## src/rtl/obstacle_spawner.sv

```systemverilog
`default_nettype none
// ============================================================================
// obstacle_spawner: paces small/big cactus launches with an LFSR-randomised gap
// Revision: 1.0
// ============================================================================
module obstacle_spawner #(
  parameter int          MIN_GAP   = 120,
  parameter logic [7:0]  GAP_MASK  = 8'hFF,
  parameter logic [15:0] LFSR_SEED = 16'hACE1
) (
  input  logic       clk,
  input  logic       rst,
  input  logic       run,
  input  logic       tick,
  input  logic       finish_s,
  input  logic       finish_b,
  output logic       start_s,
  output logic       start_b,
  output logic       busy,
  output logic [7:0] spawn_count
);

  typedef enum logic [1:0] {
    S_IDLE   = 2'd0,
    S_GAP    = 2'd1,
    S_LAUNCH = 2'd2,
    S_HOLD   = 2'd3
  } state_t;

  localparam logic [8:0] C_MIN_GAP = 9'(MIN_GAP);

  state_t      r_state;
  state_t      w_state_nxt;
  logic [15:0] r_lfsr;
  logic        w_lfsr_fb;
  logic [8:0]  r_gap;
  logic [8:0]  w_gap_nxt;
  logic [8:0]  w_reload;
  logic        w_pick_s;
  logic        w_pick_b;
  logic        w_start_s_nxt;
  logic        w_start_b_nxt;

  assign w_lfsr_fb = r_lfsr[15] ^ r_lfsr[13] ^ r_lfsr[12] ^ r_lfsr[10];
  assign w_reload  = C_MIN_GAP + {1'b0, r_lfsr[7:0] & GAP_MASK};

  // Preferred kind from lfsr[8]; fall back to the other renderer when it is free.
  assign w_pick_b = r_lfsr[8] ? finish_b : (!finish_s && finish_b);
  assign w_pick_s = r_lfsr[8] ? (!finish_b && finish_s) : finish_s;

  always_comb begin
    w_state_nxt   = r_state;
    w_gap_nxt     = r_gap;
    w_start_s_nxt = 1'b0;
    w_start_b_nxt = 1'b0;
    case (r_state)
      S_IDLE: begin
        if (run) begin
          w_gap_nxt   = w_reload;
          w_state_nxt = S_GAP;
        end
      end
      S_GAP: begin
        if (tick) begin
          if (r_gap <= 9'd1) begin
            w_gap_nxt   = 9'd0;
            w_state_nxt = S_LAUNCH;
          end else begin
            w_gap_nxt = r_gap - 9'd1;
          end
        end
      end
      S_LAUNCH, S_HOLD: begin
        if (w_pick_s || w_pick_b) begin
          w_start_s_nxt = w_pick_s;
          w_start_b_nxt = w_pick_b;
          w_gap_nxt     = w_reload;
          w_state_nxt   = S_GAP;
        end else begin
          w_state_nxt = S_HOLD;
        end
      end
      default: w_state_nxt = S_IDLE;
    endcase
    // Pause overrides everything, including a pending launch.
    if (!run) begin
      w_state_nxt   = S_IDLE;
      w_gap_nxt     = 9'd0;
      w_start_s_nxt = 1'b0;
      w_start_b_nxt = 1'b0;
    end
  end

  always_ff @(posedge clk) begin
    if (rst) begin
      r_state     <= S_IDLE;
      r_lfsr      <= LFSR_SEED;
      r_gap       <= 9'd0;
      start_s     <= 1'b0;
      start_b     <= 1'b0;
      busy        <= 1'b0;
      spawn_count <= 8'd0;
    end else begin
      r_state <= w_state_nxt;
      r_lfsr  <= {r_lfsr[14:0], w_lfsr_fb};
      r_gap   <= w_gap_nxt;
      start_s <= w_start_s_nxt;
      start_b <= w_start_b_nxt;
      busy    <= (w_state_nxt != S_IDLE);
      if (w_start_s_nxt || w_start_b_nxt) begin
        spawn_count <= spawn_count + 8'd1;
      end
    end
  end

endmodule
`default_nettype wire

```

## config.mk

```make
export PLATFORM = asap7
export DESIGN_NAME = obstacle_spawner
export DESIGN_NICKNAME = d
export VERILOG_FILES = /design/src/rtl/obstacle_spawner.sv
export SDC_FILE = /design/constraint.sdc
export NUM_CORES = 1
export LEC_CHECK = 0
export BUFFER_PORTS_ARGS = -buffer_cell BUFx3_ASAP7_75t_R
export CORE_UTILIZATION = 55
export CORNER = TC
export CTS_BUF_LIST = BUFx8_ASAP7_75t_R
export CTS_CLUSTER_DIAMETER = 40
export DETAILED_ROUTE_END_ITERATION = 6
export PLACE_DENSITY = 0.79
export REMOVE_ABC_BUFFERS = 1
export SLEW_MARGIN = 10
export SYNTH_ARGS = -nofsm -noshare
export SYNTH_HDL_FRONTEND = slang
export SYNTH_SLANG_ARGS = --single-unit
```

## constraint.sdc

```tcl
# times in ps, capacitances in fF
create_clock -name clk -period 270 [get_ports clk]
set_clock_uncertainty 15 [all_clocks]
set_input_delay 13.5 -clock clk [delete_from_list [all_inputs] [get_ports clk]]
set_output_delay 13.5 -clock clk [all_outputs]
set_load 1 [all_outputs]
```

==> flow_summary.rst, run 1 <==
.. list-table::
   :header-rows: 1

   * - Metric
     - Value
   * - Placeable core area
     - ~42 sq um
   * - Primary flip-flop cell chosen by synthesis mapping
     - DFFHQNx1
   * - Minimum period implied by the final worst setup slack
     - roughly 260 ps
   * - Peak fanout along the critical path
     - 5
   * - Critical path required time
     - approximately 300 ps
   * - Number of buffers inserted during clock tree synthesis
     - 5
   * - Worst hold path class
     - input pin to flop
   * - Sw frac
     - 24.0%
   * - Syn_area_per_cell
     - approximately 0.13 sq um
   * - Vert. Die Dim
     - roughly 8.6 microns
   * - Cells taking the most area after synthesis
     - DFFHQNx1 (47%), NAND2x1 (6.6%), AND3x1 (5.1%)
   * - Endpoint type of the worst setup path
     - flop
   * - Post_cts resized
     - 0
   * - Number of nets in the finished design
     - around 220
   * - Starting Density
     - ~56%
   * - Crit start category
     - flop
   * - Wire length on M4
     - between 20 and 30 microns
   * - Pins over their slew limit
     - 0
   * - Post-synthesis async set-or-reset flop share
     - 0%
   * - Max Root-Sink Buffers
     - 2
   * - Pin slew with the least headroom to its limit
     - roughly 57 ps
   * - Wirelength, routed
     - 385 microns
   * - Proportion of netlist area held by the largest area contributor
     - between 40% and 50%
   * - Count of cells along the worst register-to-register path
     - 5
   * - Arrival time reported for the critical path endpoint
     - roughly 290 ps
   * - Classification of the worst setup path
     - flop to flop
   * - Number of instances on the worst hold path
     - 3
   * - Number of synthesized register bits
     - 38
   * - Die X
     - between 8 and 9 microns
   * - Worst ir drop on vdd
     - 3.13 mV
   * - Post-detailed-route DRC marker count
     - 0
   * - Largest area contributor in the netlist
     - DFFHQNx1
   * - Worst hold slack
     - ~4.6 ps
   * - Total half-perimeter wirelength after legalization and detailed placement
     - about 280 microns
   * - Global-route usage over all layers
     - under 10%
   * - Clock net sink count
     - 38
   * - Count of antenna-violating nets left after detailed routing
     - 0
   * - Relative slew slack
     - slightly above 80%
   * - Synth warnings
     - 1
   * - Clock tree from TritonCTS
     - built
   * - Placement Rows
     - 24
   * - Overflow left after global routing
     - 0
   * - Total via count in the routed design
     - 1579
   * - Lkg Pwr
     - roughly 26 nW
   * - Area growth from synthesis to layout
     - 21.9%
   * - Count of endpoints failing hold in the final timing report
     - 0
   * - Number of I/O pins
     - 17
   * - Vias per std cell
     - 5.96
   * - Gp weighted congestion
     - 0.557
   * - Part of the cycle the worst path needs
     - a little over nine tenths
   * - First-pass GRT wire length
     - about 670 microns
   * - Sequential-to-total area share from yosys stat
     - 46.5%
   * - Share of post-route cells with drive strength above 1
     - between 30% and 40%
   * - Number of setup violations in the final report
     - 0
   * - Slack of the worst reg-to-reg path
     - between 10 and 15 ps
   * - Clk Tree Root Cell
     - BUFx8
   * - Worst skew pair latency
     - between 40 and 50 ps
   * - Final core utilization
     - between 60 and 70%
   * - M2 WL
     - around 150 microns
   * - Status
     - complete, no violations
   * - Wire length on M3
     - approximately 190 microns
   * - Share of power burned in registers
     - roughly half
   * - HP Start
     - run
   * - Part of the total power dissipated in the clock network
     - 33.3%
   * - Count of buffers added by post-CTS timing repair for setup
     - 0
   * - Unrepaired setup endpoints after global routing
     - false
   * - Number of instances in the synthesized netlist
     - about 180
   * - Commonest cells in the synthesized netlist
     - DFFHQNx1 (38), INVx1 (28), NAND2x1 (18)
   * - Worst flop-to-flop path startpoint
     - spawn_count[1]
   * - Maxcap violations
     - 0
   * - Vias in the first global route
     - 1551
   * - Port Buffers
     - 16
   * - Maximum clock frequency
     - about 3.9 GHz
   * - DR pass1 iterations
     - 2
   * - Distinct cells, synth
     - 26
   * - Cell Int Power
     - 0.000271 W
   * - Comb pwr share
     - 15.6%
   * - Post-CTS clock slew at the launch and capture registers of the worst setup and hold paths
     - about 15 ps
   * - Maximum level of the CTS H-tree
     - 2
   * - WL/cell
     - about 1.5 microns
   * - Reg-to-reg endpoint
     - spawn_count[7]
   * - Power per Cell Area
     - 12300 nW/um^2
   * - End point of the worst hold path
     - busy
   * - Filler cell count in the final layout
     - 215
   * - Maximum number of pins on one net before global-route repair
     - 17
   * - Synth Cell Area
     - between 20 and 25 sq um
   * - Drt first-iter violations
     - 19
   * - Most common cell in the synthesized netlist
     - DFFHQNx1
   * - Power spent charging and discharging nets
     - roughly 0.000086 W
   * - Count of antenna diodes in the layout
     - 0
   * - Total power
     - 0.000357 W
   * - Total die area
     - ~74 sq um
what timing repair did:
action	in CTS	in global routing
hold buffers	9	0
endpoints found under the hold margin	12	0
endpoints found under the setup margin	0	1
routing by layer:
layer / vias up / global-route usage [%] / share of wire (%)
M6: 0 / 0 / 0
M3: 63 / 14.1 / 50
M5: 0 / 4.14 / 5.5
M1: 665 / - / -
M7: - / 0 / 0
M4: 20 / 2.41 / 6.5
M2: 831 / 14.0 / 38
layout by cell type, fill, tap and decap left out, types with 7 or more instances in the layout:
| master | Yosys | final |
|---|---|---|
| AO21x1 | 7 | 7 |
| INVx1 | 28 | 28 |
| AND3x1 | 14 | 14 |
| BUFx3 | 0 | 28 |
| NAND2x1 | 18 | 18 |
| AND2x2 | 9 | 9 |
| BUFx2 | 4 | 9 |
| NOR2x1 | 11 | 11 |
| DFFHQNx1 | 38 | 38 |
critical path, stage by stage, from the launching register on:
cell and delay [ps]:
DFFHQNx1 54, OR2x2 28, OR5x1 61, OR5x1 53, XNOR2x1 26, AND2x4 19
flip-flops by register name, indices dropped and copies added (netlist names):
register     count
r_state          2
busy             1
spawn_count      8
start_s          1
r_gap            9
r_lfsr          16
start_b          1
cells by family (layout without fill, tap and decap cells):
kind of cell	after synthesis	in the layout	synth area share [%]
simple gates	66	66	25.0
flops	38	38	46.5
compound gates	31	31	15.7
buf+inv	33	73	6.61
xor+xnor	9	9	6.12
worst max path at each step:
| stage | from | to | slack, ps | depth (start not counted) |
|---|---|---|---|---|
| finish | spawn_count[1] | spawn_count[7] | 10 | 5 |
| global route | spawn_count[1] | spawn_count[7] | 5 | 5 |
| CTS | spawn_count[1] | spawn_count[7] | 2 | 5 |
| detailed placement | spawn_count[1] | spawn_count[7] | 2 | 5 |
| global placement | spawn_count[1] | spawn_count[7] | 6 | 5 |
| floorplan | spawn_count[0] | spawn_count[7] | -3 | 5 |
final cells by class:
cell class	count	area, sq um	share of cell area, %
Clock buffer	5	0.875	3.02
Clock inverter	2	0.117	0.402
Inverter	29	1.28	4.42
Multi-Input combinational cell	106	11.2	38.4
Sequential cell	38	11.1	38.2
Tap cell	48	1.40	4.82
Timing Repair Buffer	37	3.11	10.7
metrics by stage:
step / TNS (ps) / std cells / instance area, sq um / worst slack, ps
2_1_floorplan: -3.14 / 173 / 23.5 / -3.14
3_3_place_gp: 0 / 249 / 27.4 / 6.49
3_5_place_dp: 0 / 249 / 27.4 / 1.75
4_1_cts: 0 / 265 / 29.0 / 2.49
5_1_grt: 0 / 265 / 29.0 / 4.61
6_report: 0 / 265 / 29.0 / 10.3
power by group through the flow:
stage	Sequential [W]	Clock [W]	Combinational [W]
2_1_floorplan	0.000188	0	0.0000420
3_3_place_gp	0.000187	0	0.0000527
3_5_place_dp	0.000187	0	0.0000536
4_1_cts	0.000183	0.000121	0.0000557
5_1_grt	0.000183	0.000126	0.0000585
6_report	0.000183	0.000119	0.0000558
Note: power is estimated with default switching activity, not from simulation.
==> inputs of run 2 (changes only) <==
- PLACE_DENSITY: 0.79 -> 0.77
==> run 2 against run 1 <==
Compared with the run above: cell area grew 0.70%; setup slack got worse by 0.99 ps; critical path depth is the same; maximum frequency shrank 0.38%; clock power rose by 15%; clock-buffer cell count increased by 1; register-to-register slack hardly changed; sequential share of layout area down 0.27 points; critical path type unchanged; critical endpoint unchanged; largest cell class unchanged.
==> flow_summary.rst, run 2 (synthesis gave the netlist of run 1 again) <==
.. list-table::
   :header-rows: 1

   * - Metric
     - Value
   * - Maximum level of the CTS H-tree
     - 2
   * - Cell-by-cell trace of the critical path
     - OR2x2, OR5x1, OR5x1, XNOR2x1, AND2x4
   * - Clk Tree Root Cell
     - BUFx8
   * - Worst ir drop on vdd
     - 2.83 mV
   * - Worst slack at placement
     - ~3.3 ps
   * - Total half-perimeter wirelength after legalization and detailed placement
     - slightly below 300 microns
   * - Arrival time reported for the critical path endpoint
     - 291 ps
   * - Worst skew pair latency
     - around 48 ps
   * - Leading cell type in the layout, fill and taps excluded
     - DFFHQNx1
   * - Endpoint type of the worst setup path
     - flop
   * - Maximum clock frequency
     - 3.84 GHz
   * - WL/cell
     - about 1.5 microns
   * - Vert. Die Dim
     - ~8.6 microns
   * - Minimum period implied by the final worst setup slack
     - roughly 260 ps
   * - Pin slew with the least headroom to its limit
     - slightly below 60 ps
   * - Pins over their slew limit
     - 0
   * - Vias in the first global route
     - roughly 1600
   * - Registers with the most flip-flops
     - r_lfsr: 16 flops, r_gap: 9 flops, spawn_count: 8 flops
   * - First-pass GRT wire length
     - a little under 700 microns
   * - Classification of the worst setup path
     - flop to flop
   * - Post_cts resized
     - 0
   * - Summed area of non-filler cells in the final layout
     - approximately 29 sq um
   * - DR pass1 iterations
     - 2
   * - Worst hold path class
     - input pin to flop
   * - Die X
     - ~8.6 microns
   * - Critical path buffer and inverter count
     - 0
   * - Peak fanout along the critical path
     - 5
   * - Number of setup violations in the final report
     - 0
   * - Worst path depth
     - 5
   * - Total via count in the routed design
     - 1576
   * - Number of nets in the finished design
     - between 200 and 250
   * - Critical path required time
     - about 300 ps
   * - Drt first-iter violations
     - 11
   * - Share of post-route cells with drive strength above 1
     - 34.9%
   * - Number of I/O pins
     - 17
   * - Clock tree from TritonCTS
     - built
   * - Part of the cycle the worst path needs
     - between 90% and 100%
   * - Clock net sink count
     - 38
   * - Critical path's top delay family
     - simple AND/OR/NAND/NOR gates
   * - Number of instances on the worst hold path
     - 3
   * - Gp weighted congestion
     - approximately 0.5
   * - Post-CTS clock slew at the launch and capture registers of the worst setup and hold paths
     - around 16 ps
   * - Dominant cell type by count on the critical path
     - OR5x1
   * - Area growth from synthesis to layout
     - 22.7%
   * - CP max stage cell
     - OR5x1
   * - Starting Density
     - between 50% and 60%
   * - Wirelength, routed
     - 399 microns
   * - Maximum number of pins on one net before global-route repair
     - 17
   * - Relative slew slack
     - between 80% and 90%
   * - M2 GRT Util
     - between 10% and 20%
   * - Maxcap violations
     - 0
   * - Global-route usage over all layers
     - under 10%
   * - Status
     - complete, no violations
   * - Final setup margin
     - 9.34 ps
   * - Post-detailed-route DRC marker count
     - 0
   * - Unrepaired setup endpoints after global routing
     - false
   * - Post-DP Area
     - between 20 and 30 sq um
   * - GRT Max-Usage Layer
     - M3
   * - Count of endpoints failing hold in the final timing report
     - 0
   * - Global-route M4 utilization
     - 2.19%
   * - Placeable core area
     - 42.3 sq um
   * - GR M3 Demand/Resource
     - between 10% and 20%
   * - Vias per std cell
     - 5.92
   * - Port Buffers
     - 16
   * - Total power
     - roughly 0.00037 W
   * - Count of antenna-violating nets left after detailed routing
     - 0
   * - Lkg Pwr
     - about 27 nW
   * - Total die area
     - 73.6 sq um
   * - Count of buffers added by post-CTS timing repair for setup
     - 0
   * - Crit start category
     - flop
   * - Overflow left after global routing
     - 0
   * - Power per Cell Area
     - ~13000 nW/um^2
   * - Leading cell types in the layout, fill and taps excluded
     - DFFHQNx1 (38), INVx1 (28), BUFx3 (28)
   * - Placement Rows
     - 24
   * - Count of cells along the worst register-to-register path
     - 5
   * - Count of antenna diodes in the layout
     - 0
   * - Number of buffers inserted during clock tree synthesis
     - 5
   * - Count of placed standard cells including taps
     - around 250
   * - Filler cell count in the final layout
     - between 200 and 250
   * - Register with the most flip-flops
     - r_lfsr
   * - Largest register FFs
     - 16
   * - Max Root-Sink Buffers
     - 2
   * - Finished Layout Cells
     - ~270
   * - Worst path max stage delay
     - ~62 ps
[run 2: changes by cell type in the layout (fill, tap and decap cells not counted)]
cell   delta
INVx4     +1
INVx2     -1
BUFx8     +1
[run 2: what timing repair did]
action	CTS	global route
endpoints found under the setup margin	0	1
hold endpoints to repair	12	0
hold buffers	9	0
[run 2: per-stage QoR]
step / util (%) / hold slack (ps) / TNS [ps]
after floorplan: - / -6.00 / -3.14
final: 69.0 / 2.52 / 0
after global placement: 64.6 / 19.8 / 0
after CTS: 69.0 / 2.77 / 0
after detailed placement: 64.6 / 20.5 / 0
after global routing: 69.0 / 2.40 / 0
[run 2: worst register-to-register path, delay by kind of cell, from the launching register on]
kind	cells	stage delay, ps
AND/OR/NAND/NOR	4	164
flip-flops	1	53
XOR/XNOR	1	27
[run 2: path summary, 6_finish.rpt]
check / slack [ps] / to / startpoint
max: 9 / spawn_count[7] / spawn_count[1]
min: 3 / busy / run
max reg2reg: 9 / spawn_count[7] / spawn_count[1]
min reg2reg: 32 / r_lfsr[15] / r_lfsr[14]
[run 2: power breakdown]
part / switching [W] / leakage [nW] / total [W] / internal, W
clock network: 0.0000584 / 1.59 / 0.000137 / 0.0000781
logic: 0.0000256 / 16.5 / 0.0000559 / 0.0000303
registers: 0.00000624 / 8.49 / 0.000182 / 0.000176
total: 0.0000903 / 26.6 / 0.000375 / 0.000284
[run 2: final cells by class]
| cell class | instances | area, sq um | share of cell area, % |
|---|---|---|---|
| Multi-Input combinational cell | 106 | 11.2 | 38.2 |
| Sequential cell | 38 | 11.1 | 37.9 |
| Timing Repair Buffer | 37 | 3.11 | 10.6 |
| Tap cell | 48 | 1.40 | 4.79 |
| Inverter | 29 | 1.28 | 4.39 |
| Clock buffer | 6 | 1.05 | 3.59 |
| Clock inverter | 2 | 0.146 | 0.499 |
[run 2: metal layers]
metal,up-vias,wire length [microns]
M1,665,-
M2,822,143
M3,65,214
M4,24,25
M5,0,15
M6,0,0
M7,-,0
==> inputs of run 3 (changes only) <==
- REMOVE_ABC_BUFFERS: 1 -> unset
==> run 3 against run 2 <==
Compared with the run above: clock-buffer cell count down 1; sequential share of layout area up 0.32 points; critical endpoint is now spawn_count[6]; largest power group unchanged; largest cell class unchanged; die area unchanged; routed wire length increased by 1.0%; worst hold slack improved by 0.67 ps; via count increased by 3.2%.
==> flow_summary.rst, run 3 (synthesis gave the netlist of run 1 again) <==
.. list-table::
   :header-rows: 1

   * - Metric
     - Value
   * - Status
     - complete, no violations
   * - Clk Tree Root Cell
     - BUFx8
   * - Cell Int Power
     - ~0.00027 W
   * - Filler cell count in the final layout
     - about 220
   * - Pins over their slew limit
     - 0
   * - Vert. Die Dim
     - roughly 8.6 microns
   * - Lkg Pwr
     - 26.1 nW
   * - Relative slew slack
     - 82.3%
   * - Post-detailed-route DRC marker count
     - 0
   * - Worst hold path class
     - input pin to flop
   * - Classification of the worst setup path
     - flop to flop
   * - Maximum number of pins on one net before global-route repair
     - 18
   * - Clock net sink count
     - 38
   * - Peak fanout along the critical path
     - 5
   * - Number of nets in the finished design
     - 221
   * - Vias in the first global route
     - between 1500 and 2000
   * - Leading cell type in the layout, fill and taps excluded
     - DFFHQNx1
   * - Number of setup violations in the final report
     - 0
   * - Cell-by-cell trace of the critical path
     - OR2x2, OR5x1, OR4x1, NAND2x1, AND3x1
   * - Summed area of non-filler cells in the final layout
     - just under 30 sq um
   * - Registers with the most flip-flops
     - r_lfsr: 16 flops, r_gap: 9 flops, spawn_count: 8 flops
   * - Worst path max stage delay
     - ~63 ps
   * - Max Root-Sink Buffers
     - 2
   * - Maximum level of the CTS H-tree
     - 2
   * - Port Buffers
     - 16
   * - Post-DP Area
     - between 20 and 30 sq um
   * - Worst skew pair latency
     - 48 ps
   * - Endpoint type of the worst setup path
     - flop
   * - Minimum period implied by the final worst setup slack
     - between 200 and 300 ps
   * - Worst slack at placement
     - 3.27 ps
   * - Post-CTS clock slew at the launch and capture registers of the worst setup and hold paths
     - 16 ps
   * - Share of post-route cells with drive strength above 1
     - approximately a third
   * - WL/cell
     - approximately 1.5 microns
   * - Crit start category
     - flop
   * - Total via count in the routed design
     - roughly 1600
   * - Post_cts resized
     - 0
   * - Maximum clock frequency
     - 3.75 GHz
   * - Total power
     - between 0.0003 and 0.0004 W
   * - Part of the total power dissipated in the clock network
     - a little over a third
   * - Share of power burned in registers
     - 49.5%
   * - Arrival time reported for the critical path endpoint
     - between 200 and 300 ps
   * - Vias per std cell
     - just over 6
   * - Critical path required time
     - 292 ps
   * - Die X
     - ~8.6 microns
   * - Unrepaired setup endpoints after global routing
     - true
   * - DR pass1 iterations
     - 4
   * - Critical path buffer and inverter count
     - 0
   * - Pin slew with the least headroom to its limit
     - approximately 56 ps
   * - FF+latch area
     - 11.1 sq um
   * - Clock tree from TritonCTS
     - built
   * - Count of antenna diodes in the layout
     - 0
   * - Drt first-iter violations
     - 50
   * - Area used by multi-input combinational logic
     - about 11 sq um
   * - Part of the cycle the worst path needs
     - 98.7%
   * - Count of antenna-violating nets left after detailed routing
     - 0
   * - Placement Rows
     - 24
   * - Power per Cell Area
     - 12700 nW/um^2
   * - Total die area
     - ~74 sq um
   * - Comb pwr share
     - 15.0%
   * - Number of I/O pins
     - 17
   * - Wirelength, routed
     - roughly 400 microns
   * - Starting Density
     - a little under three fifths
   * - Leading cell types in the layout, fill and taps excluded
     - DFFHQNx1 (38), INVx1 (28), BUFx3 (26)
   * - Global-route usage over all layers
     - 6.96%
   * - Total half-perimeter wirelength after legalization and detailed placement
     - 294 microns
   * - Final setup margin
     - between 3 and 4 ps
   * - Sw frac
     - ~26%
   * - Critical path's top delay family
     - simple AND/OR/NAND/NOR gates
   * - CP max stage cell
     - OR5x1
   * - Area growth from synthesis to layout
     - 21.7%
   * - Worst ir drop on vdd
     - 3.40 mV
   * - Finished Layout Cells
     - between 200 and 300
   * - Largest register FFs
     - 16
   * - Synthesized netlist net count
     - about 180
   * - Placeable core area
     - between 40 and 50 sq um
   * - Gp weighted congestion
     - ~0.53
   * - Count of endpoints failing hold in the final timing report
     - 0
   * - Overflow left after global routing
     - 0
   * - Number of buffers inserted during clock tree synthesis
     - 5
   * - Power spent charging and discharging nets
     - about 0.000094 W
   * - First-pass GRT wire length
     - between 600 and 700 microns
   * - Count of placed standard cells including taps
     - around 250
   * - Register with the most flip-flops
     - r_lfsr
   * - Maxcap violations
     - 0
## run 3: cell types whose count changed in the layout (fill, tap and decap cells not counted)
cell,previous run,this run
BUFx3,28,26
BUFx8,6,5
INVx2,2,1
INVx3,0,1
INVx4,1,2
## run 3: worst register-to-register path, stage by stage, from the launching register on
cell      delay, ps
DFFHQNx1         54
OR2x2            31
OR5x1            64
OR4x1            52
NAND2x1          15
AND3x1           26
## run 3: repair_timing
item	4_1_cts	5_1_grt
setup buffers	0	0
setup endpoints to repair	0	2
endpoints found under the hold margin	12	0
hold buffers	9	0
## run 3: power by group through the flow
| stage | sequential [W] | combinational, W | clock, W |
|---|---|---|---|
| after global routing | 0.000183 | 0.0000575 | 0.000136 |
| after global placement | 0.000188 | 0.0000521 | 0 |
| final | 0.000182 | 0.0000553 | 0.000130 |
| after detailed placement | 0.000188 | 0.0000529 | 0 |
| after floorplan | 0.000188 | 0.0000438 | 0 |
| after CTS | 0.000182 | 0.0000552 | 0.000132 |
## run 3: final cells by class
type,instances,area share (%)
clock buffer,5,3.02
clock inverter,3,0.856
inverter,29,4.43
multi-input combinational,106,38.5
sequential,38,38.2
tap,48,4.83
timing repair buffer,35,10.1
## run 3: metal layers
layer	vias up	wire length (microns)	GRT usage, %	share of wire, %
M6	0	0	0	0
M4	18	29	2.47	7.2
M7	-	0	0	0
M5	0	14	2.70	3.5
M3	85	210	14.7	52
M1	662	-	-	-
M2	862	149	13.7	37
## run 3: metrics by stage
stage	setup TNS (ps)	utilization, %	hold slack [ps]
after floorplan	0	-	0.352
after global placement	0	64.2	19.9
after detailed placement	0	64.2	20.3
after CTS	0	68.4	3.42
after global routing	-4.18	68.4	4.34
final	0	68.4	3.19
## run 3: path summary, 6_finish.rpt
check | startpoint | slack (ps) | cells after the start | to
setup reg to reg | spawn_count[0] | 4 | 5 | spawn_count[6]
hold reg to reg | r_lfsr[9] | 31 | 1 | r_lfsr[10]
hold / removal | run | 3 | 3 | busy
setup / recovery | spawn_count[0] | 4 | 5 | spawn_count[6]
